==> src/rtl/sun_pll_ctrl_pkg.sv <==
// Shared types and constants for the SUN_PLL power-up sequencer / lock detector.
package sun_pll_ctrl_pkg;

  localparam int unsigned CNT_W = 8;
  localparam int unsigned CMP_W = CNT_W + 1;

  localparam int unsigned WINDOW_DEF  = 64;
  localparam int unsigned TOL_DEF     = 2;
  localparam int unsigned GOOD_N_DEF  = 4;
  localparam int unsigned SETTLE_DEF  = 32;
  localparam int unsigned TIMEOUT_DEF = 64;
  localparam int unsigned LOSS_N_DEF  = 2;

  localparam logic [CNT_W-1:0] CNT_MAX = '1;

  typedef enum logic [2:0] {
    ST_OFF,
    ST_SETTLE,
    ST_ACQ,
    ST_LOCK,
    ST_FAULT
  } state_e;

  // Bits needed to hold values 0..n.
  function automatic int unsigned cnt_width(input int unsigned n);
    return (n < 2) ? 1 : $clog2(n + 1);
  endfunction

  // Increment that sticks at all-ones.
  function automatic logic [CNT_W-1:0] sat_inc(input logic [CNT_W-1:0] v, input logic inc);
    return (inc && (v != CNT_MAX)) ? v + 1'b1 : v;
  endfunction

endpackage

==> src/rtl/sun_pll_ctrl_sync.sv <==
// Three-flop synchronizer for the divided PLL feedback clock with rising-edge detect.
module sun_pll_ctrl_sync
  import sun_pll_ctrl_pkg::*;
(
  input  logic clk,
  input  logic rst_n,
  input  logic ck_fb,
  output logic fb_rise
);

  logic s1, s2, s3;

  // Resample CK_FB into the reference domain; s3 is the delayed copy for edge detect.
  always_ff @(posedge clk or negedge rst_n) begin
    if (!rst_n) begin
      s1 <= 1'b0;
      s2 <= 1'b0;
      s3 <= 1'b0;
    end else begin
      s1 <= ck_fb;
      s2 <= s1;
      s3 <= s2;
    end
  end

  assign fb_rise = s2 & ~s3;

endmodule

==> src/rtl/sun_pll_ctrl.sv <==
// SUN_PLL power-up sequencer and frequency lock detector (CK_REF domain).
// Optional build macro SUN_PLL_CTRL_LOSS_EN: LOSS_N consecutive bad windows in
// LOCK return the FSM to ACQ; without it LOCK is held until EN drops.
module sun_pll_ctrl
  import sun_pll_ctrl_pkg::*;
#(
  parameter int unsigned WINDOW  = WINDOW_DEF,
  parameter int unsigned TOL     = TOL_DEF,
  parameter int unsigned GOOD_N  = GOOD_N_DEF,
  parameter int unsigned SETTLE  = SETTLE_DEF,
  parameter int unsigned TIMEOUT = TIMEOUT_DEF,
  parameter int unsigned LOSS_N  = LOSS_N_DEF
) (
  input  logic             CK_REF,
  input  logic             RN,
  input  logic             EN,
  input  logic             CK_FB,
  output logic             PWRUP_1V8,
  output logic             LOCKED,
  output logic             FAULT,
  output logic [CNT_W-1:0] FB_CNT
);

  localparam int unsigned SET_W = cnt_width(SETTLE);
  localparam int unsigned TOT_W = cnt_width(TIMEOUT);
  // One run counter serves both good-run (ACQ) and bad-run (LOCK) counting.
  localparam int unsigned RUN_W = cnt_width((GOOD_N > LOSS_N) ? GOOD_N : LOSS_N);

  state_e             state, state_nxt;
  logic               fb_rise;
  logic [SET_W-1:0]   settle_cnt;
  logic [CNT_W-1:0]   win_cnt, edge_cnt, total;
  logic [TOT_W-1:0]   win_tot, tot_inc;
  logic [RUN_W-1:0]   run_cnt, run_inc;
  logic               active, window_done, good, settle_last, keep_run;

  sun_pll_ctrl_sync u_sync (
    .clk     (CK_REF),
    .rst_n   (RN),
    .ck_fb   (CK_FB),
    .fb_rise (fb_rise)
  );

  assign active      = (state == ST_ACQ) || (state == ST_LOCK);
  assign keep_run    = (state_nxt == ST_ACQ) || (state_nxt == ST_LOCK);
  assign window_done = active && (win_cnt == CNT_W'(WINDOW - 1));
  assign total       = sat_inc(edge_cnt, fb_rise);
  assign good        = (total != CNT_MAX) &&
                       ({1'b0, total} >= CMP_W'(WINDOW - TOL)) &&
                       ({1'b0, total} <= CMP_W'(WINDOW + TOL));
  assign settle_last = (settle_cnt == SET_W'(SETTLE - 1));
  assign tot_inc     = win_tot + 1'b1;
  assign run_inc     = run_cnt + 1'b1;

  // Next-state selection; EN low overrides every other transition.
  always_comb begin
    state_nxt = state;
    case (state)
      ST_OFF:    if (EN) state_nxt = ST_SETTLE;
      ST_SETTLE: if (settle_last) state_nxt = ST_ACQ;
      ST_ACQ: begin
        if (window_done) begin
          if (good && (run_inc == RUN_W'(GOOD_N))) state_nxt = ST_LOCK;
          else if (tot_inc == TOT_W'(TIMEOUT))     state_nxt = ST_FAULT;
        end
      end
      ST_LOCK: begin
`ifdef SUN_PLL_CTRL_LOSS_EN
        if (window_done && !good && (run_inc == RUN_W'(LOSS_N))) state_nxt = ST_ACQ;
`endif
      end
      ST_FAULT:  state_nxt = ST_FAULT;
      default:   state_nxt = ST_OFF;
    endcase
    if (!EN) state_nxt = ST_OFF;
  end

  // State register with outputs decoded from the next state so they are flop outputs.
  always_ff @(posedge CK_REF or negedge RN) begin
    if (!RN) begin
      state     <= ST_OFF;
      PWRUP_1V8 <= 1'b0;
      LOCKED    <= 1'b0;
      FAULT     <= 1'b0;
    end else begin
      state     <= state_nxt;
      PWRUP_1V8 <= (state_nxt == ST_SETTLE) || (state_nxt == ST_ACQ) || (state_nxt == ST_LOCK);
      LOCKED    <= (state_nxt == ST_LOCK);
      FAULT     <= (state_nxt == ST_FAULT);
    end
  end

  // Settle timer: counts only while remaining in SETTLE.
  always_ff @(posedge CK_REF or negedge RN) begin
    if (!RN)                                              settle_cnt <= '0;
    else if ((state == ST_SETTLE) && (state_nxt == ST_SETTLE)) settle_cnt <= settle_cnt + 1'b1;
    else                                                  settle_cnt <= '0;
  end

  // Window engine: free-running in ACQ/LOCK, cleared otherwise so ACQ entry from SETTLE restarts it.
  always_ff @(posedge CK_REF or negedge RN) begin
    if (!RN) begin
      win_cnt  <= '0;
      edge_cnt <= '0;
      FB_CNT   <= '0;
    end else begin
      if (active && keep_run) begin
        win_cnt  <= window_done ? '0 : win_cnt + 1'b1;
        edge_cnt <= window_done ? '0 : total;
      end else begin
        win_cnt  <= '0;
        edge_cnt <= '0;
      end
      if (window_done) FB_CNT <= total;
    end
  end

  // Window tally and consecutive-run counter; any exit from ACQ/LOCK or ACQ<->LOCK move clears them.
  always_ff @(posedge CK_REF or negedge RN) begin
    if (!RN) begin
      win_tot <= '0;
      run_cnt <= '0;
    end else begin
      if ((state == ST_ACQ) && (state_nxt == ST_ACQ)) begin
        if (window_done) win_tot <= tot_inc;
      end else begin
        win_tot <= '0;
      end

      if ((state == ST_ACQ) && (state_nxt == ST_ACQ)) begin
        if (window_done) run_cnt <= good ? run_inc : '0;
      end
`ifdef SUN_PLL_CTRL_LOSS_EN
      else if ((state == ST_LOCK) && (state_nxt == ST_LOCK)) begin
        if (window_done) run_cnt <= good ? '0 : run_inc;
      end
`endif
      else begin
        run_cnt <= '0;
      end
    end
  end

endmodule

==> config.mk <==
export PLATFORM = ihp-sg13g2
export DESIGN_NAME = sun_pll_ctrl
export DESIGN_NICKNAME = d
export VERILOG_FILES = /design/src/rtl/sun_pll_ctrl_pkg.sv /design/src/rtl/sun_pll_ctrl_sync.sv /design/src/rtl/sun_pll_ctrl.sv
export SDC_FILE = /design/constraint.sdc
export NUM_CORES = 1
export LEC_CHECK = 0
export BUFFER_PORTS_ARGS = -buffer_cell sg13g2_buf_2
export CELL_PAD_IN_SITES_DETAIL_PLACEMENT = 0
export CELL_PAD_IN_SITES_GLOBAL_PLACEMENT = 1
export CORE_AREA = 20 20 144 147
export CTS_BUF_LIST = sg13g2_buf_8
export CTS_CLUSTER_SIZE = 7
export DETAILED_ROUTE_END_ITERATION = 16
export DIE_AREA = 0 0 164 167
export PLACE_DENSITY_LB_ADDON = 0.1
export SLEW_MARGIN = 0
export SYNTH_ARGS = -nofsm -noshare
export SYNTH_HDL_FRONTEND = slang
export SYNTH_SLANG_ARGS = --single-unit
==> constraint.sdc <==
create_clock -name CK_REF -period 2.2 [get_ports CK_REF]
set_input_delay 0.11 -clock CK_REF [delete_from_list [all_inputs] [get_ports CK_REF]]
set_output_delay 0.11 -clock CK_REF [all_outputs]
set_load 0.005 [all_outputs]
==> results of run 1 <==
[cell type report]
class	count	share of cell area
flip-flops and latches	48	0.516
inverters	7	0.00836
multi-input cells	171	0.378
repair buffers	27	0.0506
clock buffers	9	0.0466
[cells by family after synthesis]
kind of cell	after synthesis	share of synthesized area
and+or+nand+nor	114	0.237
buffers and inverters	13	0.0256
DFF	48	0.562
AOI/OAI and AO/OA	29	0.0707
muxes	8	0.0347
xor gates and xnor gates	20	0.0694
[through the flow]
stage / hold WS [ns] / area [um2] / cells / total power [uW]
after global routing: 0.103 / 4560 / 262 / 1780
after floorplan: 0.142 / 4180 / 232 / 1210
after CTS: 0.00684 / 4540 / 261 / 1750
after detailed placement: 0.185 / 4330 / 252 / 1220
final: 0.111 / 4560 / 262 / 1730
after global placement: 0.186 / 4330 / 252 / 1220
[cells in the final DEF (no fill, tap or decap)]
| master | netlist | layout |
|---|---|---|
| o21ai_1 | 9 | 9 |
| nor3_1 | 4 | 4 |
| xor2_1 | 12 | 12 |
| nand3b_1 | 1 | 1 |
| nand4_1 | 5 | 5 |
| nor2b_1 | 7 | 7 |
| nand2_1 | 23 | 23 |
| nand2b_1 | 11 | 11 |
| inv_1 | 7 | 7 |
| or2_1 | 3 | 3 |
| a21o_1 | 6 | 6 |
| and3_2 | 1 | 1 |
| and4_1 | 4 | 4 |
| mux2_1 | 8 | 8 |
| xnor2_1 | 8 | 8 |
| a21oi_1 | 12 | 12 |
| a221oi_1 | 2 | 2 |
| buf_1 | 3 | 12 |
| nor4_1 | 3 | 3 |
| and3_1 | 3 | 3 |
| dfrbpq_1 | 48 | 48 |
| dlygate4sd3_1 | 0 | 1 |
| nor2_1 | 32 | 32 |
| nand3_1 | 8 | 8 |
| buf_2 | 1 | 14 |
| and2_1 | 8 | 8 |
| buf_8 | 1 | 9 |
| nor2b_2 | 1 | 1 |
[state kept, by name, summed over array words and instances (netlist names), 2 cells and up]
register	count
win_cnt	8
FB_CNT	8
state	2
run_cnt	3
win_tot	7
edge_cnt	8
settle_cnt	6
[synth_stat cells]
cell and number:
and2_1 8, and3_1 3, and3_2 1, nand2b_1 11, nor4_1 3, dfrbpq_1 48
buf_8 1, xor2_1 12, and4_1 4, xnor2_1 8, a21o_1 6, nor2_1 32
a221oi_1 2, mux2_1 8, buf_2 1, a21oi_1 12, nor2b_2 1, o21ai_1 9
or2_1 3, buf_4 1, nand3b_1 1, nand2_1 23, nand3_1 8, nor2b_1 7
nor3_1 4, nand4_1 5, inv_1 7, buf_1 3
[how the worst min path moves through the flow]
stage	startpoint	endpoint	slack, ns	cells past startpoint
6_report	EN	FAULT	0.11	3
5_1_grt	EN	FAULT	0.10	3
4_1_cts	CK_FB	u_sync.s1	0.007	1
3_5_place_dp	u_sync.s1	u_sync.s2	0.19	0
3_3_place_gp	u_sync.s1	u_sync.s2	0.19	0
2_1_floorplan	CK_FB	u_sync.s1	0.14	0
[per-layer routing]
layer	up-vias	part of all wire	routed length, um
Metal1	881	-	-
Metal2	717	0.53	3510
Metal3	4	0.47	3150
Metal4	0	0.0021	14
Metal5	-	0	0
[tightest hold or removal path, cell delays in order]
cell and delay, ns:
buf_2 0.07, nand2b_1 0.04, a21oi_1 0.03
[power groups by stage]
stage	logic (uW)	clock network (uW)	registers, uW
2_1_floorplan	7.11	0	1200
3_3_place_gp	26.3	0	1200
3_5_place_dp	25.8	0	1200
4_1_cts	25.9	533	1190
5_1_grt	29.4	560	1190
6_report	26.0	513	1190
==> impl_metrics.toml, run 1 <==
[status]
status = "completed"

[layout]
post_route_cells_drive_above_1_share = 0.0954
antenna_cells = 0
area_growth_pct = 8.94
fin_nets = 268
ff_latch_area_mm2 = 0.00235
utilization = 0.304
fillers = 987
multiInputGateArea_mm2 = 0.00172

[sta]
fin_crit_sh = 0.741
setup_viol = 0
fmax_mhz = 614
rsz0062_at_grt = "no"
setup_slack_ns = 0.571
drv_fanout = 0
period_minus_slack_ns = 1.63
hold_viol = 0
finalMaxSlewViolations = 0
clock_skew_ns = 0.00266
tightest_slew_ns = 0.275
tns_ns = 0
slew_headroom = 0.890

[worst_setup_path]
crit_path_start_kind = "register"
cp.arrival_ns = 1.68
r2r_slack_ns = 0.57
cp-end-kind = "register"
r2r_cells = 8
r2r_start = "edge_cnt[4]"
endpoint = "win_tot[2]"
crit_type = "register to register"
crit_top_cell = "a21o_1"
required_ns = 2.25
critPathLaunch = "edge_cnt[4]"
critical_path.top_delay_family = "simple AND/OR/NAND/NOR gates"
rr_endpoint = "win_tot[2]"
path_depth = 8
crit_buf_inv = 1
crit_slowest_cell = "and4_1"
critPathMaxStageDelay_ns = 0.26
cp_cell_sequence = "and4_1, mux2_1, a21o_1, nand4_1, nand2_1, a21o_1, buf_1, nor2_1"
crit_fanout = 8

[logic_synthesis]
synth-warning-count = 1
synth-seq-cells = 48
synth_area_per_cell_um2 = 18.0
seq_area_frac_synth = 0.562
synth_area_leaders = "dfrbpq_1 (56%), nor2_1 (5.6%), xor2_1 (4.2%), nand2_1 (4.0%), mux2_1 (3.5%)"
syn_inst = 232
synth_largest_area_cell = "dfrbpq_1"
netlist_area_mm2 = 0.00418
synth_top_area_frac = 0.562
synth_nets = 236
yosysUniqueCellTypes = 28

[clock_tree]
cts_tree = "done"
cts_setup_buffers = 0
cts_made_buffers = 9
cts_resized = 0
clkTransAtPathRegs_ns = 0.03
cts_hold_buffers = 0
htreeDepth = 3
clock-sinks = 48
insertion_delay_ns = 0.17
cts_buffer_depth = 2
cts_root_buf = "buf_8"

[hold_path]
hp-class = "input port to register"

[grt]
grt.total_usage = 0.0351
grt_max_degree = 9
globalRoutemetal4Util = 0
gr-usage-metal3 = 0.0576
busiest_layer = "Metal2"
grt_antenna_before_repair = 0
grt_pass1_wl_um = 10600
grt_use_metal2 = 0.0855
grt_pass1_vias = 1723
grt_overflow = 0

[pwr]
power_leakage_uw = 0.670
seq_power_share = 0.688
p_int_uw = 1490
ir_worst_vdd_mv = 6.31
pwr-share-comb = 0.015
p_sw_uw = 233
power_density_mw_per_mm2 = 379
switching_share = 0.135
clkPwrFrac = 0.297

[placement]
place_hpwl_um = 4900
gp_congestion = 0.468
numPortBuffers = 14
dp_slack_ns = 0.573

[floorplanning]
std_cell_rows = 32
tap_cells = 0
initial_utilization = 0.279
die-area_mm2 = 0.0274
die_w_um = 164
ioPinCount = 15
core-area_mm2 = 0.0150
fp.dieH_um = 167

[drt]
viasPerCell = 6.11
dr.pass1.iters = 4
drt_wl_total_um = 6670
vias = 1602
antenna_left = 0
drc = 0
post_drt_wl_per_cell_um = 25.5
drt_iter0_drc = 59

[flow_run]
drv_cap = 0
No activity file was read; power rests on OpenSTA's default activity.
==> run 2: changes to the inputs <==
- clock period: 2.2 -> 1.3 ns (I/O delays scaled with it)
==> run 2 against run 1 <==
  * Critical endpoint is now run_cnt[1]
  * Power is 72% higher
  * Sequential share of layout area decreased by 5.5 points
  * The flow now finishes with violations (setup timing)
  * Highest routed layer unchanged
  * Clock power up 79%
==> impl_metrics.toml, run 2 (synthesis results as in run 1) <==
[placement]
gp_congestion = 0.458
numPortBuffers = 14
place_hpwl_um = 5370

[grt]
grt.total_usage = 0.0382
grt_pass1_wl_um = 11800
grt_pass1_vias = 1973
grt_overflow = 0
grt_max_degree = 9
grt_antenna_before_repair = 0

[clock_tree]
clkTransAtPathRegs_ns = 0.03
insertion_delay_ns = 0.18
cts_root_buf = "buf_8"
cts_buffer_depth = 2
clock-sinks = 48
cts_tree = "done"
htreeDepth = 3
cts_made_buffers = 9

[sta]
tightest_slew_ns = 0.245
hold_viol = 0
rsz0062_at_grt = "yes"
setup_slack_ns = -0.0542
fin_crit_sh = 1.04
drv_fanout = 0
timing.hold.ws_ns = 0.0631
finalMaxSlewViolations = 0
setup_viol = 12
clock_skew_ns = 0.00315
period_minus_slack_ns = 1.35
fmax_mhz = 738
slew_headroom = 0.902

[layout]
antenna_cells = 0
utilization = 0.342
post_route_cells_drive_above_1_share = 0.181
layout_common_cells = "buf_1 (53), dfrbpq_1 (43), nor2_1 (25)"
area_growth_pct = 22.3
fin_nets = 320
fillers = 1004
top_regs = "FB_CNT x8, edge_cnt x8, win_cnt x8"
layout_commonest_cell = "buf_1"

[pwr]
clkPwrFrac = 0.308
switching_share = 0.144
pwr-share-comb = 0.017
power_leakage_uw = 0.631
seq_power_share = 0.674
p_int_uw = 2550
power_density_mw_per_mm2 = 582
ir_worst_vdd_mv = 7.69
p_sw_uw = 429

[floorplanning]
initial_utilization = 0.279
die-area_mm2 = 0.0274
tap_cells = 0
core-area_mm2 = 0.0150
ioPinCount = 15
std_cell_rows = 32
fp.dieH_um = 167
die_w_um = 164

[status]
failed_checks = "setup timing"
status = "finished, violations left"

[worst_setup_path]
r2r_slack_ns = -0.05
crit_type = "register to register"
crit_path_start_kind = "register"
r2r_start = "u_sync.s2"
required_ns = 1.35
rr_endpoint = "run_cnt[1]"
crit_fanout = 4
cp.arrival_ns = 1.41
r2r_cells = 10
cp-end-kind = "register"

[drt]
drt_wl_total_um = 7170
viasPerCell = 5.62
wl_metal4_um = 64
vias = 1805
route.metal3.wl_um = 3310
post_drt_wl_per_cell_um = 22.3
drc = 0
dr.pass1.iters = 4
drt_iter0_drc = 56
antenna_left = 0
wl_metal2_um = 3800

[hold_path]
min_to = "FAULT"
worstHoldPathCells = 3
hp-class = "input port to register"
min_from = "EN"

[flow_run]
drv_cap = 0
==> run 2: changes by cell type in the layout (fill, tap and decap cells not counted), sizes merged <==
cell | before | now
inv | 7 | 14
buf | 35 | 87
==> run 2: worst max-delay path, stage by stage (launching register included) <==
cell and delay, ns:
dfrbpq_2 0.18, nor2b_2 0.09, buf_2 0.09, a21oi_1 0.14
a21o_1 0.11, nand4_1 0.11, buf_2 0.11, a21o_1 0.12
a21o_1 0.14, buf_2 0.10, a21oi_2 0.05
==> run 2: layer usage <==
| metal | up-vias | global-route usage | share of wire |
|---|---|---|---|
| Metal2 | 787 | 0.0915 | 0.53 |
| Metal5 | - | 0 | 0 |
| Metal4 | 0 | 0 | 0.0089 |
| Metal1 | 996 | - | - |
| Metal3 | 22 | 0.0638 | 0.46 |
==> run 2: cell type report <==
cell class	instances	area [um2]	share of cell area
timing repair buffer	79	662	0.129
inverter	7	38.1	0.00745
clock buffer	9	212	0.0415
clock inverter	7	38.1	0.00745
multi-input combinational	171	1810	0.353
sequential	48	2360	0.461
==> run 2: timing repair <==
action,in CTS,in global routing
gates resized for setup,13,8
endpoints found under the hold margin,1,0
endpoints found under the setup margin,12,20
hold buffers,1,0
setup buffers,8,3
pin swaps,13,5
==> run 2: power by group through the flow <==
stage | clock [uW] | combinational [uW] | sequential (uW)
final | 918 | 51.8 | 2010
after global routing | 1010 | 59.6 | 2010
after CTS | 958 | 53.8 | 2010
after detailed placement | 0 | 51.4 | 2030
after global placement | 0 | 52.2 | 2030
after floorplan | 0 | 12.0 | 2030
==> run 2: worst max path at each step <==
stage	startpoint	to	slack, ns	cells after the start
after floorplan	edge_cnt[5]	win_tot[3]	-0.02	9
after global placement	u_sync.s2	PWRUP_1V8	-0.06	8
after detailed placement	u_sync.s2	win_tot[1]	-0.08	9
after CTS	edge_cnt[5]	run_cnt[0]	-0.07	9
after global routing	u_sync.s2	run_cnt[0]	-0.13	9
final	u_sync.s2	run_cnt[1]	-0.05	10
==> run 2: metrics by stage <==
stage	setup slack, ns	setup TNS (ns)	total power [uW]	cell area [um2]	cells
floorplan	-0.0175	-0.142	2040	4220	232
global placement	-0.0620	-0.559	2080	4700	295
detailed placement	-0.0770	-0.720	2080	4700	295
CTS	-0.0666	-0.654	3020	5080	319
global route	-0.128	-1.42	3080	5120	321
finish	-0.0542	-0.521	2980	5120	321
